===== config.mk =====
export PLATFORM = asap7
export DESIGN_NAME = complex_mac_acc
export DESIGN_NICKNAME = d
export VERILOG_FILES = /design/src/rtl/mac_pkg.sv /design/src/rtl/sat_add.sv /design/src/rtl/complex_mac_acc.sv
export SDC_FILE = /design/constraint.sdc
export NUM_CORES = 1
export LEC_CHECK = 0
export BUFFER_PORTS_ARGS = -buffer_cell BUFx2_ASAP7_75t_R
export CAP_MARGIN = 10
export CORE_MARGIN = 2
export CORE_UTILIZATION = 30
export CORNER = WC
export CTS_BUF_LIST = BUFx2_ASAP7_75t_R
export CTS_CLUSTER_SIZE = 20
export DETAILED_ROUTE_END_ITERATION = 12
export GPL_ROUTABILITY_DRIVEN = 0
export PLACE_DENSITY = 0.5
export SKIP_LAST_GASP = 1
export SYNTH_ARGS = -nofsm -noshare
export SYNTH_HDL_FRONTEND = slang
export SYNTH_SLANG_ARGS = --single-unit

===== constraint.sdc =====
# times in ps, capacitances in fF
create_clock -name clk -period 953 [get_ports clk]
set_clock_uncertainty 5 [all_clocks]
set_input_delay 95.3 -clock clk [delete_from_list [all_inputs] [get_ports clk]]
set_output_delay 95.3 -clock clk [all_outputs]
set_load 10 [all_outputs]

===== src/rtl/mac_pkg.sv =====
// Shared definitions for the MAC datapath: product layout, default sizing and
// the accumulation-stage state encoding.
package mac_pkg;

    // Packed product layout: [15:8] real, [7:0] imaginary, both signed.
    localparam int unsigned PROD_W = 16;
    localparam int unsigned PART_W = 8;

    // Default sizing used by the top-level MAC.
    localparam int unsigned DEF_N_TERMS = 4;
    localparam int unsigned DEF_ACC_W   = 10;

    // Accumulating products, or holding a finished result for the consumer.
    typedef enum logic [0:0] {
        StAccum = 1'b0,
        StHold  = 1'b1
    } state_e;

    // Term counter width; a single-term configuration still needs one bit.
    function automatic int unsigned cnt_width(input int unsigned n_terms);
        return (n_terms <= 1) ? 1 : $clog2(n_terms);
    endfunction

endpackage


===== src/rtl/sat_add.sv =====
// Signed saturating adder: ACC_W-bit accumulator plus a PART_W-bit signed
// operand, clamped to the accumulator's two's complement range.
module sat_add
    import mac_pkg::*;
#(
    parameter int unsigned ACC_W = DEF_ACC_W
) (
    input  logic [ACC_W-1:0]  a,
    input  logic [PART_W-1:0] b,
    output logic [ACC_W-1:0]  sum,
    output logic              sat
);

    // One guard bit makes the true sum of two ACC_W-range values representable.
    logic [ACC_W:0] a_ext;
    logic [ACC_W:0] b_ext;
    logic [ACC_W:0] full;

    // Extend, add, and clamp when the guard bit disagrees with the sign bit.
    always_comb begin
        a_ext = {a[ACC_W-1], a};
        b_ext = {{(ACC_W + 1 - PART_W){b[PART_W-1]}}, b};
        full  = a_ext + b_ext;
        sat   = full[ACC_W] ^ full[ACC_W-1];
        if (!sat) begin
            sum = full[ACC_W-1:0];
        end else if (full[ACC_W]) begin
            // Negative overflow: clamp to the most negative value.
            sum = {1'b1, {(ACC_W - 1){1'b0}}};
        end else begin
            // Positive overflow: clamp to the most positive value.
            sum = {1'b0, {(ACC_W - 1){1'b1}}};
        end
    end

endmodule


===== src/rtl/complex_mac_acc.sv =====
// Complex accumulation stage: sums N_TERMS signed complex products into
// saturating real/imaginary accumulators and holds each finished sum on a
// valid/ready output until the consumer takes it.
module complex_mac_acc
    import mac_pkg::*;
#(
    parameter int unsigned N_TERMS = DEF_N_TERMS,
    parameter int unsigned ACC_W   = DEF_ACC_W
) (
    input  logic              clk,
    input  logic              rst,
    input  logic              clr,
    input  logic              prod_valid,
    output logic              prod_ready,
    input  logic [PROD_W-1:0] prod,
    output logic              acc_valid,
    input  logic              acc_ready,
    output logic [ACC_W-1:0]  acc_re,
    output logic [ACC_W-1:0]  acc_im,
    output logic              overflow
);

    localparam int unsigned     CNT_W    = cnt_width(N_TERMS);
    localparam logic [CNT_W-1:0] CNT_LAST = CNT_W'(N_TERMS - 1);

    state_e state_q, state_d;

    logic [ACC_W-1:0] re_q, re_d;
    logic [ACC_W-1:0] im_q, im_d;
    logic [CNT_W-1:0] cnt_q, cnt_d;
    logic             ovf_q, ovf_d;

    logic [ACC_W-1:0] sum_re, sum_im;
    logic             sat_re, sat_im;
    logic             accept;
    logic             release_res;
    logic             last_term;

    sat_add #(
        .ACC_W (ACC_W)
    ) u_add_re (
        .a   (re_q),
        .b   (prod[PROD_W-1:PART_W]),
        .sum (sum_re),
        .sat (sat_re)
    );

    sat_add #(
        .ACC_W (ACC_W)
    ) u_add_im (
        .a   (im_q),
        .b   (prod[PART_W-1:0]),
        .sum (sum_im),
        .sat (sat_im)
    );

    // Handshake qualifiers; clr priority is applied in the next-state logic.
    always_comb begin
        accept      = prod_valid && (state_q == StAccum);
        release_res = acc_ready && (state_q == StHold);
        last_term   = (cnt_q == CNT_LAST);
    end

    // State register.
    always_ff @(posedge clk or negedge rst) begin
        if (!rst) begin
            state_q <= StAccum;
        end else begin
            state_q <= state_d;
        end
    end

    // Next state: the final accepted term enters HOLD, the consumer releases it.
    always_comb begin
        state_d = state_q;
        if (clr) begin
            state_d = StAccum;
        end else begin
            unique case (state_q)
                StAccum: if (accept && last_term) state_d = StHold;
                StHold:  if (acc_ready)           state_d = StAccum;
                default: state_d = StAccum;
            endcase
        end
    end

    // Handshake outputs decoded purely from registered state.
    always_comb begin
        prod_ready = (state_q == StAccum);
        acc_valid  = (state_q == StHold);
    end

    // Accumulator, counter and sticky overflow next-state.
    always_comb begin
        re_d  = re_q;
        im_d  = im_q;
        cnt_d = cnt_q;
        ovf_d = ovf_q;
        if (clr || release_res) begin
            // Abort or hand-off: start the next result from zero.
            re_d  = '0;
            im_d  = '0;
            cnt_d = '0;
            ovf_d = 1'b0;
        end else if (accept) begin
            re_d  = sum_re;
            im_d  = sum_im;
            ovf_d = ovf_q | sat_re | sat_im;
            cnt_d = last_term ? '0 : cnt_q + CNT_W'(1);
        end
    end

    // Datapath registers; partial sums are discarded on reset.
    always_ff @(posedge clk or negedge rst) begin
        if (!rst) begin
            re_q  <= '0;
            im_q  <= '0;
            cnt_q <= '0;
            ovf_q <= 1'b0;
        end else begin
            re_q  <= re_d;
            im_q  <= im_d;
            cnt_q <= cnt_d;
            ovf_q <= ovf_d;
        end
    end

    // Result outputs come straight from the registers, so they are stable in HOLD.
    always_comb begin
        acc_re   = re_q;
        acc_im   = im_q;
        overflow = ovf_q;
    end

endmodule


==> impl_metrics.env, run 1 <==
export IMPL_ctsHtreeMaxLevel=1
export IMPL_ir_drop_mv=1.25
export IMPL_core_um2=101
export IMPL_wl_m3_um=317
export IMPL_power_uw=156
export IMPL_setup_tns_ps=0
export IMPL_yosysSeqAreaShare=0.291
export IMPL_dieArea_um2=202
export IMPL_nets=322
export IMPL_yosysMostFrequentCell="AO21x1"
export IMPL_cts_hold_buf=0
export IMPL_remaining_drc_errors=0
export IMPL_m2Wirelength_um=324
export IMPL_m4WireLength_um=69
export IMPL_finalSetupViolations=0
export IMPL_hold_slack_ps=23.7
export IMPL_fin_crit_sh=0.885
export IMPL_via_per_inst=6.57
export IMPL_end_kind="register"
export IMPL_cts_buffer_depth=2
export IMPL_hp_class="input port to async pin"
export IMPL_wl_per_cell_um=1.99
export IMPL_synth_cells=236
export IMPL_grt_pass1_wl_mm=1.18
export IMPL_grt_pass1_vias=2280
export IMPL_wirelength_um=735
export IMPL_post_cts_repair_setup_buffers=0
export IMPL_rsz0062_at_grt="no"
export IMPL_syn2layout_area_growth_pct=18.6
export IMPL_avgSynthCellArea_um2=0.133
export IMPL_n_antenna_cell=0
export IMPL_drt_initial_drc_count=88
export IMPL_dp_cells=366
export IMPL_maxSlewHeadroom=0.0888
export IMPL_clkTransAtPathRegs_ps=72
export IMPL_cp_arrival_ps=901
export IMPL_finalCoreUtilization=0.366
export IMPL_cts_root_buf="BUFx2"
export IMPL_crit_required_ps=1010
export IMPL_worstSetupPathType="register to register"
export IMPL_cts_tree="done"
export IMPL_crit_fanout=10
export IMPL_power_density_mw_per_mm2=4210
export IMPL_grt_max_degree=25
export IMPL_hold_viol_final=0
export IMPL_port_buffers=43
export IMPL_async_flop_share=1.00
export IMPL_status="finished, final reports clean"
export IMPL_cts_made_buffers=3
export IMPL_dieHeight_um=14.2
export IMPL_max_freq_mhz=1190
export IMPL_dp_hpwl_um=581
export IMPL_maxCapViolations=0
export IMPL_rows=37
export IMPL_die_w_um=14.2
export IMPL_synthFlopType="DFFASRHQNx1"
export IMPL_cts_sinks=24
export IMPL_final_max_slew_viol_count=0
export IMPL_grt_usage=0.0452
export IMPL_ys_ff_latch=24
export IMPL_start_util=0.309
export IMPL_crit_start="acc_im[1]"
export IMPL_synth_top_cells_by_count="25 x AO21x1, 24 x DFFASRHQNx1, 21 x INVx1"
export IMPL_syn_area_um2=31.3
export IMPL_yosysWarnings=1
export IMPL_num_vias=2432
export IMPL_ant_nets=0
export IMPL_synth_top_area_frac=0.291
export IMPL_fin_crit_ps=844
export IMPL_drive_above_1_share=0.416
export IMPL_cts_resized=0
export IMPL_p_leak_uw=0.357
export IMPL_dr_pass1_iters=3
export IMPL_overflow=0
export IMPL_reg2reg_from="acc_im[1]"
export IMPL_ys_types=37
export IMPL_synth_area_leaders="DFFASRHQNx1 29%, AO21x1 7.0%, XNOR2x2 5.1%, AO221x1 4.2%, XOR2x2 4.1%"
export IMPL_critPathLaunchType="register"
export IMPL_stdcell_count=370
export IMPL_clk_latency_ps=78
export IMPL_yosys_area_top_type="DFFASRHQNx1"
export IMPL_worst_pin_slew_ps=292
export IMPL_ioPinCount=44
-- state kept, by name, indices dropped and copies added (netlist names) --
signal	count
acc_im	10
acc_re	10
cnt_q	2
acc_valid	1
overflow	1
-- layout make-up --
| type | instances | area (um^2) |
|---|---|---|
| Clock buffer | 3 | 0.219 |
| Multi-Input combinational cell | 170 | 19.9 |
| Sequential cell | 24 | 9.10 |
| Fill cell | 563 | 64.3 |
| Inverter | 31 | 1.53 |
| Clock inverter | 1 | 0.0583 |
| Tap cell | 74 | 2.16 |
| Tie cell | 24 | 1.05 |
| Timing Repair Buffer | 43 | 3.13 |
-- logic make-up after synthesis --
group	synth area share
flops	0.291
fa+ha+maj	0.0596
compound gates	0.289
buf+inv	0.0731
other cells	0.00140
xor+xnor	0.115
simple gates	0.172
-- worst max-delay path, cell delays in order, from the launching register on --
cell	delay (ps)
DFFASRHQNx1	107
INVx2	32
AO22x1	39
AO22x2	40
AND5x1	60
OA31x2	54
OA21x2	35
OA21x2	33
FAx1	224
AOI21x1	93
AND3x1	52
AO21x1	24
OR2x2	27
-- worst paths after layout --
check                            endpoint  slack, ps  depth (start not counted)
worst max-delay path            acc_im[5]        109                         12
max in group asynchronous       acc_re[2]        870                          1
worst min register to register  acc_re[9]         78                          1
min in group clk                acc_valid         24                          2
worst max register to register  acc_im[5]        109                         12
worst min-delay path            acc_im[3]         24                          1
-- report_power, final --
part | total (uW) | switching [uW] | internal [uW] | leakage [uW]
combinational | 112 | 66.1 | 45.3 | 0.304
sequential | 34.0 | 5.71 | 28.3 | 0.0499
clock | 10.6 | 7.84 | 2.80 | 0.00354
total | 156 | 79.6 | 76.4 | 0.357
-- per-stage QoR --
step           instance area (um^2)  setup slack (ps)
2_1_floorplan                  32.3               168
3_3_place_gp                   36.9               128
3_5_place_dp                   36.9               107
4_1_cts                        37.1               107
5_1_grt                        37.1              79.8
6_report                       37.1               109
-- cells in the final DEF (no fill, tap or decap), drive strengths merged --
cell type  netlist  layout
XNOR2           14      14
DFFASRHQN       24      24
AND3             9       9
XOR2             8       8
AOI21            5       5
AO32             4       4
MAJ              8       8
NOR3             2       2
AND2            13      13
AO21            25      25
OA211            1       1
NOR2             7       7
OR3              7       7
OAI21            7       7
AO22             8       8
AOI22            1       1
OAI22            3       3
OA31             1       1
AO221           10      10
AOI211           1       1
NAND2            5       5
OA21             9       9
AND4             5       5
INV             31      32
AND5             1       1
FA               4       4
TIEHI            1      24
OR2              9       9
BUF             10      46
OA22             3       3
-- routing by layer --
metal	global-route usage	part of all wire	vias up
M2	0.113	0.44	1387
M6	0	0	0
M1	-	-	910
M7	0	0	-
M4	0.0199	0.094	27
M3	0.0782	0.43	108
M5	0.0110	0.033	0
No activity file was read; power rests on OpenSTA's default activity.
==> run 2, diff against run 1 <==
--- a/config.mk
+++ b/config.mk
@@ -8,13 +8,13 @@
 export BUFFER_PORTS_ARGS = -buffer_cell BUFx2_ASAP7_75t_R
 export CAP_MARGIN = 10
 export CORE_MARGIN = 2
-export CORE_UTILIZATION = 30
+export CORE_UTILIZATION = 23
 export CORNER = WC
 export CTS_BUF_LIST = BUFx2_ASAP7_75t_R
 export CTS_CLUSTER_SIZE = 20
 export DETAILED_ROUTE_END_ITERATION = 12
 export GPL_ROUTABILITY_DRIVEN = 0
-export PLACE_DENSITY = 0.5
+export PLACE_DENSITY = 0.42
 export SKIP_LAST_GASP = 1
 export SYNTH_ARGS = -nofsm -noshare
 export SYNTH_HDL_FRONTEND = slang
==> constraint.sdc (replaced) <==
# times in ps, capacitances in fF
create_clock -name clk -period 1040 [get_ports clk]
set_clock_uncertainty 5 [all_clocks]
set_input_delay 104 -clock clk [delete_from_list [all_inputs] [get_ports clk]]
set_output_delay 104 -clock clk [all_outputs]
set_load 10 [all_outputs]
==> run 2 against run 1 <==
Wire length rose by 3.4%. Design area rose by 0.82%. Final cell count rose by 2.7%. Combinational power fell by 9%. Flip-flop and latch count did not move. Register-to-register slack improved by 94 ps.
==> impl_metrics.env, run 2 (synthesis results as in run 1) <==
export IMPL_status="finished, final reports clean"
export IMPL_drt_initial_drc_count=77
export IMPL_via_per_inst=6.28
export IMPL_final_max_slew_viol_count=0
export IMPL_ctsHtreeMaxLevel=1
export IMPL_wl_per_cell_um=2.00
export IMPL_pwr_share_comb=0.714
export IMPL_start_util=0.238
export IMPL_nets=322
export IMPL_layout_commonest_cell="BUFx2"
export IMPL_fin_crit_ps=837
export IMPL_cp_arrival_ps=886
export IMPL_dp_hpwl_um=604
export IMPL_setup_tns_ps=0
export IMPL_rsz0062_at_grt="no"
export IMPL_critPathLaunchType="register"
export IMPL_finalSetupViolations=0
export IMPL_crit_required_ps=1088
export IMPL_ant_nets=0
export IMPL_die_w_um=15.7
export IMPL_grt_max_degree=25
export IMPL_swShare=0.509
export IMPL_ioPinCount=44
export IMPL_p_sw_uw=73.0
export IMPL_cts_root_buf="BUFx2"
export IMPL_max_freq_mhz=1190
export IMPL_hp_class="input port to register"
export IMPL_end_kind="register"
export IMPL_clkTransAtPathRegs_ps=71
export IMPL_dieHeight_um=15.7
export IMPL_stdcell_count=380
export IMPL_slowest_delay_ps=218
export IMPL_grt_pass1_wl_mm=1.19
export IMPL_rows=42
export IMPL_num_vias=2387
export IMPL_hold_viol_final=0
export IMPL_clk_latency_ps=77
export IMPL_cts_sinks=24
export IMPL_cp_cell_sequence="INVx2 -> AO22x1 -> AO22x2 -> AND5x1 -> OA31x2 -> OA21x2 -> OA21x2 -> FAx1 -> AOI21x1 -> AND3x1 -> AO21x1 -> OR2x2"
export IMPL_overflow=0
export IMPL_worstSetupPathType="register to register"
export IMPL_remaining_drc_errors=0
export IMPL_post_cts_repair_setup_buffers=0
export IMPL_drive_above_1_share=0.416
export IMPL_cts_tree="done"
export IMPL_maxCapViolations=0
export IMPL_syn2layout_area_growth_pct=19.6
export IMPL_n_fill_cell=652
export IMPL_cts_made_buffers=3
export IMPL_p_leak_uw=0.357
export IMPL_dp_cells=376
export IMPL_dr_pass1_iters=4
export IMPL_core_um2=132
export IMPL_fin_crit_sh=0.805
export IMPL_ir_drop_mv=0.675
export IMPL_grt_usage=0.0373
export IMPL_slowest_stage="FAx1"
export IMPL_n_antenna_cell=0
export IMPL_cts_resized=0
export IMPL_maxSlewHeadroom=0.119
export IMPL_final_cell_mix="46 x BUFx2, 25 x AO21x1, 24 x DFFASRHQNx1, 24 x TIEHIx1, 21 x INVx1"
export IMPL_crit_fanout=10
export IMPL_power_density_mw_per_mm2=3830
export IMPL_worst_pin_slew_ps=282
export IMPL_port_buffers=43
export IMPL_dieArea_um2=245
export IMPL_cts_buffer_depth=2
export IMPL_power_frac_seq=0.217
export IMPL_clkPwrFrac=0.069
export IMPL_intPower_uw=70.1
export IMPL_grt_pass1_vias=2222
export IMPL_cts_hold_buf=0
export IMPL_path_common_cell="OA21x2"
export IMPL_wirelength_um=760
[run 2: cell count changes in the layout (fill, tap and decap cells not counted)]
cell / before / now
INVx2: 10 / 9
INVx3: 0 / 1
[run 2: final timing paths]
| path | startpoint | to | slack, ps | depth (start not counted) |
|---|---|---|---|---|
| max in group asynchronous | rst | acc_im[7] | 945 | 1 |
| setup reg to reg | acc_im[1] | acc_im[5] | 203 | 12 |
| hold / removal | clr | acc_valid | 33 | 2 |
| min in group asynchronous | rst | acc_re[5] | 37 | 1 |
| hold reg to reg | acc_re[9] | acc_re[9] | 76 | 1 |
| setup / recovery | acc_im[1] | acc_im[5] | 203 | 12 |
[run 2: routing by layer]
metal	GRT usage	routed length (um)	part of all wire
M2	0.0786	308	0.41
M3	0.0790	378	0.50
M4	0.0143	49	0.064
M5	0.00780	24	0.032
M6	0	0	0
M7	0	0	0
[run 2: layout make-up]
cell class	count	area, um^2	area share
multi-input cells	170	19.9	0.531
tie cells	24	1.05	0.0280
clock buffers	3	0.219	0.00584
inverters	31	1.53	0.0409
well taps	84	2.45	0.0654
clock inverters	1	0.0729	0.00195
repair buffers	43	3.13	0.0837
flip-flops and latches	24	9.10	0.243
[run 2: per-stage QoR]
step                instance area, um^2  utilization  setup WS [ps]  hold slack [ps]  total power (uW)
global placement                   37.1        0.282            211             78.7               135
CTS                                37.4        0.284            195             31.1               145
detailed placement                 37.1        0.282            199             79.1               135
floorplan                          32.3            -            255             70.8               120
global route                       37.4        0.284            169             28.4               151
finish                             37.4        0.284            203             32.5               143
[run 2: worst max-delay path, delay by kind of cell, from the launching register on]
family	cells	cell delay (ps)
fa+ha+maj	1	218
buf+inv	1	32
flops	1	107
compound gates	7	312
simple gates	3	137
[run 2: power by group through the flow]
| stage | clock network (uW) | registers, uW | logic, uW |
|---|---|---|---|
| 5_1_grt | 11.1 | 31.6 | 108 |
| 2_1_floorplan | 0 | 31.2 | 88.5 |
| 6_report | 9.91 | 31.1 | 102 |
| 3_3_place_gp | 0 | 31.7 | 104 |
| 4_1_cts | 10.4 | 31.1 | 104 |
| 3_5_place_dp | 0 | 31.6 | 104 |
==> run 3, diff against run 2 <==
--- a/config.mk
+++ b/config.mk
@@ -5,6 +5,7 @@
 export SDC_FILE = /design/constraint.sdc
 export NUM_CORES = 1
 export LEC_CHECK = 0
+export ABC_AREA = 1
 export BUFFER_PORTS_ARGS = -buffer_cell BUFx2_ASAP7_75t_R
 export CAP_MARGIN = 10
 export CORE_MARGIN = 2
@@ -14,7 +15,7 @@
 export CTS_CLUSTER_SIZE = 20
 export DETAILED_ROUTE_END_ITERATION = 12
 export GPL_ROUTABILITY_DRIVEN = 0
-export PLACE_DENSITY = 0.42
+export PLACE_DENSITY = 0.43
 export SKIP_LAST_GASP = 1
 export SYNTH_ARGS = -nofsm -noshare
 export SYNTH_HDL_FRONTEND = slang
==> constraint.sdc (replaced) <==
# times in ps, capacitances in fF
create_clock -name clk -period 700 [get_ports clk]
set_clock_uncertainty 5 [all_clocks]
set_input_delay 70 -clock clk [delete_from_list [all_inputs] [get_ports clk]]
set_output_delay 70 -clock clk [all_outputs]
set_load 10 [all_outputs]
==> run 3 against run 2 <==
Design area decreased by 1.3%. Core utilization about the same. Critical path depth decreased by 1. Global-route usage decreased by 0.22 points. Critical endpoint is now acc_re[3]. Largest cell class unchanged.
==> impl_metrics.env, run 3 <==
export IMPL_layout_commonest_cell="BUFx2"
export IMPL_wirelength_um=676
export IMPL_remaining_drc_errors=0
export IMPL_grt_usage=0.0351
export IMPL_grt_pass1_wl_mm=1.10
export IMPL_rsz0062_at_grt="no"
export IMPL_dieArea_um2=240
export IMPL_wl_per_cell_um=1.71
export IMPL_status="finished, final reports clean"
export IMPL_ctsHtreeMaxLevel=1
export IMPL_yosys_area_top_type="DFFASRHQNx1"
export IMPL_clk_latency_ps=77
export IMPL_r2r_slack_ps=35
export IMPL_start_util=0.235
export IMPL_cts_tree="done"
export IMPL_avgSynthCellArea_um2=0.123
export IMPL_maxCapViolations=0
export IMPL_finalSetupViolations=0
export IMPL_yosysWarnings=1
export IMPL_maxSlewHeadroom=0.462
export IMPL_ioPinCount=44
export IMPL_cts_sinks=24
export IMPL_synth_cells=247
export IMPL_dieHeight_um=15.5
export IMPL_via_per_inst=5.49
export IMPL_worst_pin_slew_ps=172
export IMPL_hold_viol_final=0
export IMPL_p_leak_uw=0.367
export IMPL_fin_crit_sh=0.950
export IMPL_end_kind="register"
export IMPL_m2Wirelength_um=284
export IMPL_cts_buffer_depth=2
export IMPL_cts_root_buf="BUFx2"
export IMPL_critPathLaunchType="register"
export IMPL_crit_fanout=4
export IMPL_syn_area_um2=30.5
export IMPL_final_cell_mix="48 x BUFx2, 38 x INVx1, 24 x DFFASRHQNx1, 24 x TIEHIx1"
export IMPL_max_freq_mhz=1500
export IMPL_syn2layout_area_growth_pct=21.3
export IMPL_overflow=0
export IMPL_setup_tns_ps=0
export IMPL_fin_crit_ps=665
export IMPL_ant_nets=0
export IMPL_synthFlopType="DFFASRHQNx1"
export IMPL_drive_above_1_share=0.389
export IMPL_crit_required_ps=756
export IMPL_ir_drop_mv=1.39
export IMPL_grt_max_degree=25
export IMPL_synth_top_cells_by_count="39 x INVx1, 24 x DFFASRHQNx1, 20 x NAND2x1"
export IMPL_cts_made_buffers=3
export IMPL_port_buffers=43
export IMPL_nets=337
export IMPL_final_max_slew_viol_count=0
export IMPL_dp_hpwl_um=574
export IMPL_place_area_um2=36.6
export IMPL_ys_types=32
export IMPL_worstSetupPathType="register to register"
export IMPL_ys_ff_latch=24
export IMPL_die_w_um=15.5
export IMPL_drt_initial_drc_count=21
export IMPL_clkTransAtPathRegs_ps=73
export IMPL_yosysMostFrequentCell="INVx1"
export IMPL_async_flop_share=1.00
export IMPL_power_density_mw_per_mm2=6420
export IMPL_core_um2=130
export IMPL_synth_top_area_frac=0.299
export IMPL_stdcell_area_um2=36.9
export IMPL_top_layer_used="M5"
export IMPL_n_fill_cell=664
export IMPL_cts_hold_buf=0
export IMPL_m4WireLength_um=49
export IMPL_dr_pass1_iters=4
export IMPL_grt_pass1_vias=2136
export IMPL_yosysSeqAreaShare=0.299
export IMPL_num_vias=2170
export IMPL_cp_arrival_ps=721
export IMPL_rows=42
export IMPL_wl_m3_um=312
export IMPL_n_antenna_cell=0
export IMPL_hp_class="input port to async pin"
export IMPL_synth_area_leaders="DFFASRHQNx1 30%, OAI21x1 7.3%, XNOR2x2 5.8%, NAND2x1 5.7%, INVx1 5.6%"
run 3: changes by cell type after synthesis, moves of 8 or more:
cell / change
AO21x1: -8
OAI21x1: +12
NAND2x1: +16
INVx1: +18
AO221x1: -8
NOR2x1: +9
run 3: layout make-up:
cell class | instances | area (um^2) | area share
Sequential cell | 24 | 9.10 | 0.246
Multi-Input combinational cell | 164 | 18.4 | 0.497
Inverter | 50 | 2.42 | 0.0655
Timing Repair Buffer | 45 | 3.28 | 0.0888
Clock inverter | 1 | 0.0729 | 0.00197
Clock buffer | 3 | 0.219 | 0.00592
Tap cell | 84 | 2.45 | 0.0663
Tie cell | 24 | 1.05 | 0.0284
run 3: cells by family after synthesis:
kind of cell | after synthesis | synth area share
xor gates and xnor gates | 16 | 0.0843
other | 1 | 0.00144
buffers and inverters | 58 | 0.0991
AOI/OAI and AO/OA | 75 | 0.271
and+or+nand+nor | 66 | 0.206
adders and majority gates | 7 | 0.0397
DFF | 24 | 0.299
run 3: worst paths after layout:
path                           start         to  depth (start not counted)
max                        acc_re[3]  acc_re[3]                         11
max reg2reg                acc_re[3]  acc_re[3]                         11
min in group clk                 clr   overflow                          3
max in group asynchronous        rst  acc_im[8]                          1
min                              rst  acc_im[2]                          1
min reg2reg                acc_re[9]  acc_re[9]                          1
run 3: timing repair:
item / CTS / global route
endpoints found under the setup margin: 0 / 5
setup buffers: 0 / 0
gates resized for setup: 0 / 1
run 3: critical path: stages, from the launching register on:
cell and delay [ps]:
DFFASRHQNx1 138, NAND2x1 46, AND2x4 38, INVx3 12
OR2x2 35, OAI21x1 33, AOI21x1 33, OA21x2 45
FAx1 117, XOR2x2 77, OA211x2 40, AO21x1 28
run 3: per-stage QoR:
stage                     worst slack, ps  hold WS, ps  instances  total power (uW)   util
after detailed placement             20.4         81.0        391               225  0.282
after global routing                 7.66         7.10        395               249  0.285
after floorplan                      5.99         36.8        270               200      -
final                                34.7         5.59        395               237  0.285
after global placement               19.3         81.5        391               225  0.282
after CTS                            17.8         6.22        395               240  0.284
run 3: power by group:
group	switching, uW	internal [uW]	leakage [uW]	total, uW
Combinational	105	66.1	0.314	171
Clock	10.5	4.01	0.00389	14.5
Sequential	11.6	39.8	0.0493	51.5
run 3: metal layers:
metal  vias to the layer above  track usage
M1                         884            -
M2                        1191       0.0770
M3                          68       0.0673
M4                          27       0.0128
M5                           0       0.0139
M6                           0            0
M7                           -            0
